### src/rtl/mem_bus_arbiter.sv
// Three-requester arbiter for a time-multiplexed memory bus (fetch, load, store) with fetch
// anti-starvation. Optional one-entry posted store buffer enabled by defining STORE_BUF_EN.
module mem_bus_arbiter #(
  parameter int unsigned ADDR_W     = 10,
  parameter int unsigned DATA_W     = 12,
  parameter int unsigned BUS_W      = 12,
  parameter int unsigned READ_LAT   = 1,
  parameter int unsigned STARVE_MAX = 3
) (
  input  logic              clk,
  input  logic              rst,
  input  logic              fetch_valid,
  input  logic [ADDR_W-1:0] fetch_addr,
  output logic              fetch_ready,
  input  logic              load_valid,
  input  logic [ADDR_W-1:0] load_addr,
  output logic              load_ready,
  input  logic              store_valid,
  input  logic [ADDR_W-1:0] store_addr,
  input  logic [DATA_W-1:0] store_data,
  output logic              store_ready,
  output logic              rsp_valid,
  output logic              rsp_id,
  output logic [DATA_W-1:0] rsp_data,
  output logic              bus_active,
  output logic              bus_rw,
  output logic              bus_commit,
  output logic [BUS_W-1:0]  bus_payload,
  input  logic [BUS_W-1:0]  mem_in,
  output logic              busy
);

  localparam int unsigned StW = (STARVE_MAX < 1) ? 1 : $clog2(STARVE_MAX + 1);

  typedef enum logic [2:0] {StIdle, StAddr, StRdWait, StRdRsp, StStData} state_e;

  state_e            state_q, state_d;
  logic [ADDR_W-1:0] addr_q, addr_d;
  logic [DATA_W-1:0] data_q, data_d;
  logic              id_q, id_d;
  logic              rw_q, rw_d;
  logic [1:0]        lat_q, lat_d;
  logic [StW-1:0]    starve_q, starve_d;

  logic              arb_en, fetch_forced;
  logic              gnt_fetch, gnt_load, gnt_store, gnt_drain, load_hit;
  logic [ADDR_W-1:0] wr_addr;
  logic [DATA_W-1:0] wr_data;

  // Readies are only offered in IDLE and are held low while reset is asserted.
  assign arb_en       = rst && (state_q == StIdle);
  assign fetch_forced = fetch_valid && (starve_q == StW'(STARVE_MAX));
  assign fetch_ready  = gnt_fetch;
  assign load_ready   = gnt_load;
  assign busy         = (state_q != StIdle);

`ifdef STORE_BUF_EN
  logic              sb_valid_q, sb_valid_d;
  logic [ADDR_W-1:0] sb_addr_q, sb_addr_d;
  logic [DATA_W-1:0] sb_data_q, sb_data_d;

  always_comb begin
    gnt_fetch = 1'b0;
    gnt_load  = 1'b0;
    gnt_drain = 1'b0;
    if (arb_en) begin
      if (fetch_forced)    gnt_fetch = 1'b1;
      else if (load_valid) gnt_load  = 1'b1;
      else if (sb_valid_q) gnt_drain = 1'b1;
      else if (fetch_valid) gnt_fetch = 1'b1;
    end
  end

  assign gnt_store   = 1'b0;
  assign load_hit    = sb_valid_q && (load_addr == sb_addr_q);
  // A store may refill the buffer in the very cycle its previous content is handed to the bus.
  assign store_ready = rst && (!sb_valid_q || gnt_drain);
  assign wr_addr     = sb_addr_q;
  assign wr_data     = sb_data_q;

  always_comb begin
    sb_valid_d = sb_valid_q;
    sb_addr_d  = sb_addr_q;
    sb_data_d  = sb_data_q;
    if (gnt_drain) sb_valid_d = 1'b0;
    if (store_valid && store_ready) begin
      sb_valid_d = 1'b1;
      sb_addr_d  = store_addr;
      sb_data_d  = store_data;
    end
  end

  always_ff @(posedge clk or negedge rst) begin
    if (!rst) begin
      sb_valid_q <= 1'b0;
      sb_addr_q  <= '0;
      sb_data_q  <= '0;
    end else begin
      sb_valid_q <= sb_valid_d;
      sb_addr_q  <= sb_addr_d;
      sb_data_q  <= sb_data_d;
    end
  end
`else
  always_comb begin
    gnt_fetch = 1'b0;
    gnt_load  = 1'b0;
    gnt_store = 1'b0;
    if (arb_en) begin
      if (fetch_forced)     gnt_fetch = 1'b1;
      else if (store_valid) gnt_store = 1'b1;
      else if (load_valid)  gnt_load  = 1'b1;
      else if (fetch_valid) gnt_fetch = 1'b1;
    end
  end

  assign gnt_drain   = 1'b0;
  assign load_hit    = 1'b0;
  assign store_ready = gnt_store;
  assign wr_addr     = store_addr;
  assign wr_data     = store_data;
`endif

  always_comb begin
    state_d     = state_q;
    addr_d      = addr_q;
    data_d      = data_q;
    id_d        = id_q;
    rw_d        = rw_q;
    lat_d       = lat_q;
    starve_d    = starve_q;
    bus_active  = 1'b0;
    bus_rw      = 1'b0;
    bus_commit  = 1'b0;
    bus_payload = '0;
    rsp_valid   = 1'b0;
    rsp_id      = 1'b0;
    rsp_data    = '0;
    unique case (state_q)
      StIdle: begin
        if (gnt_store || gnt_drain) begin
          addr_d  = wr_addr;
          data_d  = wr_data;
          rw_d    = 1'b1;
          state_d = StAddr;
        end else if (gnt_load && load_hit) begin
          data_d  = wr_data;
          id_d    = 1'b1;
          state_d = StRdRsp;
        end else if (gnt_load || gnt_fetch) begin
          addr_d  = gnt_load ? load_addr : fetch_addr;
          id_d    = gnt_load;
          rw_d    = 1'b0;
          state_d = StAddr;
        end
        if (gnt_fetch) begin
          starve_d = '0;
        end else if (arb_en && fetch_valid && (starve_q != StW'(STARVE_MAX))) begin
          starve_d = starve_q + 1'b1;
        end
      end
      StAddr: begin
        bus_active  = 1'b1;
        bus_rw      = rw_q;
        bus_payload = BUS_W'(addr_q);
        lat_d       = '0;
        state_d     = rw_q ? StStData : StRdWait;
      end
      StRdWait: begin
        if (lat_q == 2'(READ_LAT - 1)) begin
          data_d  = mem_in[DATA_W-1:0];
          state_d = StRdRsp;
        end else begin
          lat_d = lat_q + 1'b1;
        end
      end
      StRdRsp: begin
        rsp_valid = 1'b1;
        rsp_id    = id_q;
        rsp_data  = data_q;
        state_d   = StIdle;
      end
      StStData: begin
        bus_active  = 1'b1;
        bus_rw      = 1'b1;
        bus_commit  = 1'b1;
        bus_payload = BUS_W'(data_q);
        state_d     = StIdle;
      end
      default: state_d = StIdle;
    endcase
  end

  always_ff @(posedge clk or negedge rst) begin
    if (!rst) begin
      state_q  <= StIdle;
      addr_q   <= '0;
      data_q   <= '0;
      id_q     <= 1'b0;
      rw_q     <= 1'b0;
      lat_q    <= '0;
      starve_q <= '0;
    end else begin
      state_q  <= state_d;
      addr_q   <= addr_d;
      data_q   <= data_d;
      id_q     <= id_d;
      rw_q     <= rw_d;
      lat_q    <= lat_d;
      starve_q <= starve_d;
    end
  end

endmodule
### config.mk
export PLATFORM = ihp-sg13g2
export DESIGN_NAME = mem_bus_arbiter
export DESIGN_NICKNAME = d
export VERILOG_FILES = /design/src/rtl/mem_bus_arbiter.sv
export SDC_FILE = /design/constraint.sdc
export NUM_CORES = 1
export LEC_CHECK = 0
export ABC_CLOCK_PERIOD_IN_PS = 2700
export BUFFER_PORTS_ARGS = -buffer_cell sg13g2_buf_2
export CAP_MARGIN = 20
export CORE_UTILIZATION = 54
export DETAILED_ROUTE_END_ITERATION = 16
export PLACE_DENSITY = 0.88
export SLEW_MARGIN = 0
export SYNTH_ARGS = -nofsm -noshare
export SYNTH_HDL_FRONTEND = slang
export SYNTH_SLANG_ARGS = --single-unit
### constraint.sdc
create_clock -name clk -period 2.7 [get_ports clk]
set_clock_uncertainty 0.15 [all_clocks]
set_input_delay 0.675 -clock clk [delete_from_list [all_inputs] [get_ports clk]]
set_output_delay 0.675 -clock clk [all_outputs]
set_load 0.005 [all_outputs]
==> results.cfg, run 1 <==
[power]
power.internal_mw = 1.37
total_switching_power_mw = 0.493
power.share.sequential_pct = 54.0
vdd_ir_drop_max_v = 0.00536
power_switching_share_pct = 26.5
clkPwrFrac_pct = 11.7
p_comb_share_pct = 34.3
total_leakage_power_nw = 150
power_density_nw_per_um2 = 409

[timing]
fanout_violations = 0
layout_worst_path_cycle_share_pct = 81.5
timing.final.max_slew_violations = 0
clock.fmax_mhz = 454
timing.final.crit_period_ps = 2200
timing.final.setup_violations = 0
finalHoldViolCount = 0
rsz0062_at_grt = no
worst_slew_pin_slew_ps = 319
worst_slew_margin_rel_pct = 87.3
postLayoutSetupSlackWorst_ps = 499
timing.setup.tns_ps = 0

[synthesis]
avgSynthCellArea_sq_um = 15.5
cells_after_synth = 231
post_synth_cell_types = 25
ys.warnings.count = 1
mappedNetlistNets = 290
synth.ff_latch_count = 31
mappedNetlistArea_sq_um = 3590
ys.flop_type = dfrbpq_1
synth.yosys.seq_area_share_pct = 42.4

[clock_network]
tritoncts.num_buffers = 9
cts-root-to-sink-buffers = 2
post_cts.resized_instances = 0
hold_buffers = 0
clock_sink_count = 31
path_clk_slew_ps = 30
clock_tree_root_buffer_cell = buf_4
clk-insertion-delay-late_ps = 210
tritoncts = built
post_cts.repair.setup_buffers = 0
htree_levels = 3

[place]
dp_slack_ps = 498
io_buffer_count = 91
place.gp.congestion = 0.546
placed_cells_incl_taps = 328
dpl.hpwl_mm = 6.60

[die]
ios = 92
fp.coreArea_sq_um = 6440
initial_util_pct = 55.7
die_width_um = 116
floorplan.rows = 21
dieHeight_um = 116
tap-cell-count = 0
design.die.area_sq_um = 13600

[critical_path]
slowest_stage = nand4_1
worst_setup_path_end_kind = output port
crit_chain = buf_2, buf_1, nor2b_1, nand4_1, inv_1, buf_2
cp_data_required_time_ps = 1880
r2r_setup_slk_ps = 1120
crit_top_cell = buf_2
max_stage_delay_ps = 270
critical_path.max_fanout = 6
ff2ff_path_depth = 6
start_kind = input pin
worstSetupPathType = input pin to output port
cp_data_arrival_time_ps = 1380

[hold_path]
whs_path_depth = 1
min-delay-path-class = flop to flop

[global_route]
grt_start_max_net_pins = 9
global_route.overflow_total = 0
grt_antenna_before_repair = 0
grt_pass1_wl_mm = 12.3
grt_usage_pct = 8.15
via_count_of_the_first_global_routing_pass = 2007

[route]
avgRoutedWirePerCell_um = 22.9
remaining_drc_errors = 0
num_vias = 1873
detail_route.iter0.violations = 108
finalWirelength_mm = 7.74
drt_pre_antenna_iters = 4
postRouteAntennaNets = 0
vias_per_cell = 5.54

[cells_and_area]
area.growth.synth_to_final_pct = 27.0
finish.utilization_pct = 70.7
layout.cells.most_common_list = buf_2 (91), dfrbpq_1 (31), nor2_1 (28), mux2_1 (24), buf_1 (24)
finalNonFillerCells = 338
total_nets_final = 398
n_antenna_cell = 0
final_common_cell = buf_2
post_route_cells_drive_above_1_share_pct = 29.9

[job]
maxCapViolations = 0

[run_status]
run_status = finished clean
-- final timing paths --
path | start | end
min in group asynchronous | rst | addr_q[1]
setup reg to reg | state_q[1] | data_q[3]
hold reg to reg | state_q[2] | state_q[1]
max in group asynchronous | rst | data_q[7]
hold / removal | state_q[2] | state_q[1]
setup / recovery | store_valid | load_ready
-- worst max-delay path: cells and delay by family --
family                 cells  cell delay (ps)
buffers and inverters      4              360
AND/OR/NAND/NOR            2              340
-- power groups by stage --
stage,Clock (mW),Sequential (mW),Combinational (mW)
final,0.218,1.01,0.639
after global routing,0.242,1.03,0.712
after CTS,0.224,1.01,0.645
after detailed placement,0,1.01,0.642
after global placement,0,1.01,0.624
after floorplan,0,0.976,0.460
-- sequential cells by signal (all words and copies together), names as in the netlist --
name	count
data_q	12
starve_q	2
lat_q	2
rw_q	1
addr_q	10
id_q	1
state_q	3
-- through the flow --
step | power, mW | hold WS [ps] | cell area [sq um]
finish | 1.86 | 117 | 4550
global route | 1.98 | 146 | 4550
CTS | 1.88 | 123 | 4550
detailed placement | 1.65 | 112 | 4420
global placement | 1.63 | 107 | 4420
floorplan | 1.44 | 113 | 3590
-- cell usage after synthesis, drive strengths merged, types with 9 or more instances --
library cell  number  area (sq um)
dfrbpq            31          1520
nor2              28           203
mux2              24           435
o21ai             19           172
buf               18           167
and2              15           136
nand3             14           127
nand2             13          94.3
a22oi             12           130
a21o              10           127
nand3b            10           127
nor2b              9          81.6
-- routing by layer --
metal	track usage [%]	up-vias	part of all wire, %	wire length [um]
Metal4	0	0	1.9	147
Metal3	13.7	32	48	3740
Metal2	19.6	801	50	3850
Metal1	-	1040	-	-
Metal5	0	-	0	0
-- final cells by class --
type                            instances  area (sq um)
Fill cell                             307          1890
Clock buffer                            9           131
Multi-Input combinational cell        177          1870
Clock inverter                          1          5.44
Inverter                                5          27.2
Sequential cell                        31          1520
Timing Repair Buffer                  115          1000
-- cell families (layout without fill, tap and decap cells) --
group,Yosys count,count (layout),synth area share [%]
and+or+nand+nor,106,106,26.6
AOI/OAI and AO/OA,47,47,13.5
DFF,31,31,42.4
muxes,24,24,12.1
buffers and inverters,23,130,5.42
Note: power is estimated with default switching activity, not from simulation.
==> inputs of run 2 (changes only) <==
ABC_CLOCK_PERIOD_IN_PS = 1830   (was 2700)
CORE_UTILIZATION = 45   (was 54)
PLACE_DENSITY = 0.78   (was 0.88)
clock period = 1.83 ns   (was 2.7 ns; I/O delays follow)
==> results.cfg, run 2 (synthesis results as in run 1) <==
[power]
total_leakage_power_nw = 222
power_density_nw_per_um2 = 609
vdd_ir_drop_max_v = 0.0138

[timing]
timing.final.max_slew_violations = 0
timing.setup.tns_ps = 0
worst_slew_margin_rel_pct = 87.8
fanout_violations = 0
finalHoldViolCount = 0
timing.final.setup_violations = 0
postLayoutSetupSlackWorst_ps = 100
layout_worst_path_cycle_share_pct = 94.5
timing.final.crit_period_ps = 1730
rsz0062_at_grt = no
clock.fmax_mhz = 578
worst_slew_pin_slew_ps = 306

[route]
detail_route.iter0.violations = 74
metal3RoutedLength_mm = 3.77
num_vias = 1907
vias_per_cell = 5.56
remaining_drc_errors = 0
wire_length_on_metal2_mm = 4.11
avgRoutedWirePerCell_um = 23.3
postRouteAntennaNets = 0
drt_pre_antenna_iters = 4
finalWirelength_mm = 7.98
routed-wl-metal4_um = 91

[cells_and_area]
layout.cells.most_common_list = buf_2 (93), dfrbpq_1 (31), nor2_1 (27), buf_1 (26), mux2_1 (24)
finish.instance_area_sq_um = 4610
registers_with_the_most_flip_flops = data_q (12), addr_q (10), state_q (3)
n_antenna_cell = 0
register_containing_the_most_flip_flops_in_the_final_layout = data_q
total_nets_final = 403
multi_input_logic_area_sq_um = 1880
post_route_cells_drive_above_1_share_pct = 30.6
fillerInstances = 427
area.growth.synth_to_final_pct = 28.7
flip_flop_count_of_the_largest_register_all_copies_and_words_added = 12
ff_latch_area_sq_um = 1520
final_common_cell = buf_2
finalNonFillerCells = 343

[hold_path]
min-delay-path-class = flop to flop

[global_route]
grt_pass1_wl_mm = 12.1
grt_antenna_before_repair = 0
global_route.overflow_total = 0
grt_usage_pct = 7.11
via_count_of_the_first_global_routing_pass = 1943
grt_start_max_net_pins = 9

[critical_path]
critical_path.max_fanout = 8
cell_family_with_the_largest_share_of_critical_path_delay = buffers and inverters
start_kind = flop
worstSetupPathType = flop to output port
cp_data_required_time_ps = 1220
critPathBufInv = 3
cp_data_arrival_time_ps = 1120
crit_top_cell = buf_2
worst_setup_path_end_kind = output port
max_stage_delay_ps = 200
slowest_stage = dfrbpq_1
crit_chain = buf_1, nor2b_1, buf_2, a22oi_1, nor2_1, buf_2

[clock_network]
hold_buffers = 0
clock_tree_root_buffer_cell = buf_4
clock_sink_count = 31
tritoncts = built
cts-root-to-sink-buffers = 2
tritoncts.num_buffers = 9
path_clk_slew_ps = 30
clk-insertion-delay-late_ps = 220
htree_levels = 3

[die]
die_width_um = 124
tap-cell-count = 0
design.die.area_sq_um = 15400
floorplan.rows = 23
dieHeight_um = 124
ios = 92
initial_util_pct = 46.4
fp.coreArea_sq_um = 7720

[job]
maxCapViolations = 0

[place]
dpl.hpwl_mm = 6.65
io_buffer_count = 91
place.gp.congestion = 0.540
postPlaceCellArea_sq_um = 4450
placed_cells_incl_taps = 330
dp_slack_ps = 159

[run_status]
run_status = finished clean
## run 2: path summary, 6_finish.rpt
path,startpoint,cells after the start,slack (ps),to
worst max register to register,state_q[2],7,320,addr_q[6]
worst min register to register,addr_q[3],2,140,addr_q[3]
min in group asynchronous,rst,2,480,data_q[11]
max in group asynchronous,rst,3,710,addr_q[4]
worst min-delay path,addr_q[3],2,140,addr_q[3]
worst max-delay path,state_q[2],6,100,bus_payload[7]
## run 2: layout make-up
cell class                      instances  area share, %
Clock buffer                            9           2.83
Multi-Input combinational cell        177           40.7
Clock inverter                          1          0.118
Inverter                                5          0.590
Timing Repair Buffer                  120           22.9
Sequential cell                        31           32.9
## run 2: stage by stage
step	hold slack (ps)	utilization, %	power (mW)
global placement	128	57.6	2.44
global route	159	59.8	2.98
finish	137	59.8	2.81
CTS	140	59.4	2.80
floorplan	113	-	2.12
detailed placement	129	57.6	2.47
## run 2: tightest hold or removal path, delay by kind of cell (launching register included)
family,cells,cell delay (ps)
DFF,1,180
and+or+nand+nor,1,40
AOI/OAI and AO/OA,1,40
## run 2: routing by layer
metal / vias to the layer above / share of wire (%) / GRT usage (%)
Metal3: 36 / 47 / 11.8
Metal5: - / 0.013 / 0
Metal4: 2 / 1.1 / 0
Metal1: 1050 / - / -
Metal2: 819 / 52 / 17.3
## run 2: power by group
| group | total [mW] | switching (mW) | internal, mW |
|---|---|---|---|
| logic | 1.00 | 0.467 | 0.532 |
| clock network | 0.329 | 0.148 | 0.181 |
| registers | 1.48 | 0.136 | 1.34 |
## run 2: timing repair
item,CTS,global route
hold endpoints to repair,0,0
gates resized for setup,0,2
setup endpoints to repair,0,15
setup buffers,0,3
==> inputs of run 3 (changes only) <==
GPL_TIMING_DRIVEN = 0   (was unset)
PLACE_DENSITY = 0.74   (was 0.78)
==> results.cfg, run 3 (synthesis results as in run 1) <==
[cells_and_area]
post_route_cells_drive_above_1_share_pct = 34.0
flip_flop_count_of_the_largest_register_all_copies_and_words_added = 12
final_common_cell = buf_2
area.growth.synth_to_final_pct = 34.6
n_antenna_cell = 0
layout.cells.most_common_list = buf_2 (100), dfrbpq_1 (30), nor2_1 (27), buf_1 (27), mux2_1 (24)
register_containing_the_most_flip_flops_in_the_final_layout = data_q
registers_with_the_most_flip_flops = data_q (12), addr_q (10), state_q (3)
total_nets_final = 419
finish.instance_area_sq_um = 4820
finish.utilization_pct = 62.5
finalNonFillerCells = 359

[die]
tap-cell-count = 0
dieHeight_um = 124
initial_util_pct = 46.4
ios = 92
design.die.area_sq_um = 15400
floorplan.rows = 23
die_width_um = 124
fp.coreArea_sq_um = 7720

[critical_path]
crit_chain = buf_4, buf_4, nand2b_1, nor2_2, buf_2, buf_4, and2_1, buf_2
worst_setup_path_end_kind = output port
slowest_stage = dfrbpq_1
worstSetupPathType = flop to output port
cell_family_with_the_largest_share_of_critical_path_delay = buffers and inverters
max_stage_delay_ps = 170
crit_top_cell = buf_4
critPathBufInv = 5
critical_path.max_fanout = 8
cp_data_arrival_time_ps = 1140
cp_data_required_time_ps = 1220
start_kind = flop

[place]
dp_slack_ps = -454
place.gp.congestion = 0.528
placed_cells_incl_taps = 343
postPlaceCellArea_sq_um = 4560
io_buffer_count = 90
dpl.hpwl_mm = 7.00

[clock_network]
clk-insertion-delay-late_ps = 220
clock_tree_root_buffer_cell = buf_4
path_clk_slew_ps = 40
clock_sink_count = 31
tritoncts.num_buffers = 9
hold_buffers = 0
cts-root-to-sink-buffers = 2
htree_levels = 3
tritoncts = built

[route]
avgRoutedWirePerCell_um = 23.9
postRouteAntennaNets = 0
vias_per_cell = 5.57
drt_pre_antenna_iters = 4
finalWirelength_mm = 8.60
remaining_drc_errors = 0
detail_route.iter0.violations = 98
num_vias = 2000

[timing]
finalHoldViolCount = 0
postLayoutSetupSlackWorst_ps = 78.6
timing.final.setup_violations = 0
layout_worst_path_cycle_share_pct = 95.7
clock.fmax_mhz = 571
timing.final.max_slew_violations = 0
worst_slew_pin_slew_ps = 275
fanout_violations = 0
worst_slew_margin_rel_pct = 89.0
timing.final.crit_period_ps = 1750

[global_route]
grt_usage_pct = 7.88
grt_pass1_wl_mm = 13.4
grt_start_max_net_pins = 9
via_count_of_the_first_global_routing_pass = 2175
global_route.overflow_total = 0
grt_antenna_before_repair = 0

[run_status]
run_status = finished clean

[job]
maxCapViolations = 0

[hold_path]
min-delay-path-class = flop to flop

[power]
power_density_nw_per_um2 = 605
vdd_ir_drop_max_v = 0.00949
total_leakage_power_nw = 210
[run 3: cell type report]
| class | count | area (sq um) |
|---|---|---|
| Clock inverter | 1 | 5.44 |
| Sequential cell | 31 | 1520 |
| Timing Repair Buffer | 119 | 1100 |
| Clock buffer | 9 | 131 |
| Fill cell | 428 | 2900 |
| Inverter | 5 | 27.2 |
| Buffer | 17 | 163 |
| Multi-Input combinational cell | 177 | 1880 |
[run 3: what timing repair did]
item,CTS,global route
setup buffers,6,2
pin swaps,2,1
endpoints found under the setup margin,33,18
cloned,0,0
gates resized for setup,11,11
[run 3: worst paths after layout]
path | start | to | slack (ps) | depth (start not counted)
setup / recovery | state_q[2] | rsp_data[1] | 80 | 8
hold / removal | addr_q[6] | addr_q[6] | 140 | 2
setup reg to reg | starve_q[0] | data_q[1] | 220 | 7
hold reg to reg | addr_q[6] | addr_q[6] | 140 | 2
max in group asynchronous | rst | starve_q[0] | 900 | 3
min in group asynchronous | rst | state_q[2] | 310 | 1
[run 3: tightest hold or removal path: cells and delay by family, from the launching register on]
family           cells  cell delay, ps
AND/OR/NAND/NOR      1              40
flip-flops           1             180
AO/OA/AOI/OAI        1              40
[run 3: per-stage QoR]
stage | total power, mW | hold slack (ps) | TNS (ps)
3_3_place_gp | 2.45 | 126 | -188
4_1_cts | 2.91 | 142 | 0
5_1_grt | 3.11 | 158 | -67.1
2_1_floorplan | 2.12 | 113 | 0
6_report | 2.92 | 139 | 0
3_5_place_dp | 2.52 | 130 | -7170
[run 3: power breakdown]
group          switching [mW]  internal, mW
registers               0.139          1.35
logic                   0.495         0.606
clock network           0.153         0.181
[run 3: routing by layer]
layer | part of all wire [%] | vias to the layer above | wire (um) | GRT usage, %
Metal3 | 44 | 30 | 3800 | 12.2
Metal5 | 0.22 | - | 19 | 0
Metal1 | - | 1084 | - | -
Metal2 | 53 | 884 | 4550 | 19.9
Metal4 | 2.6 | 2 | 221 | 0.427
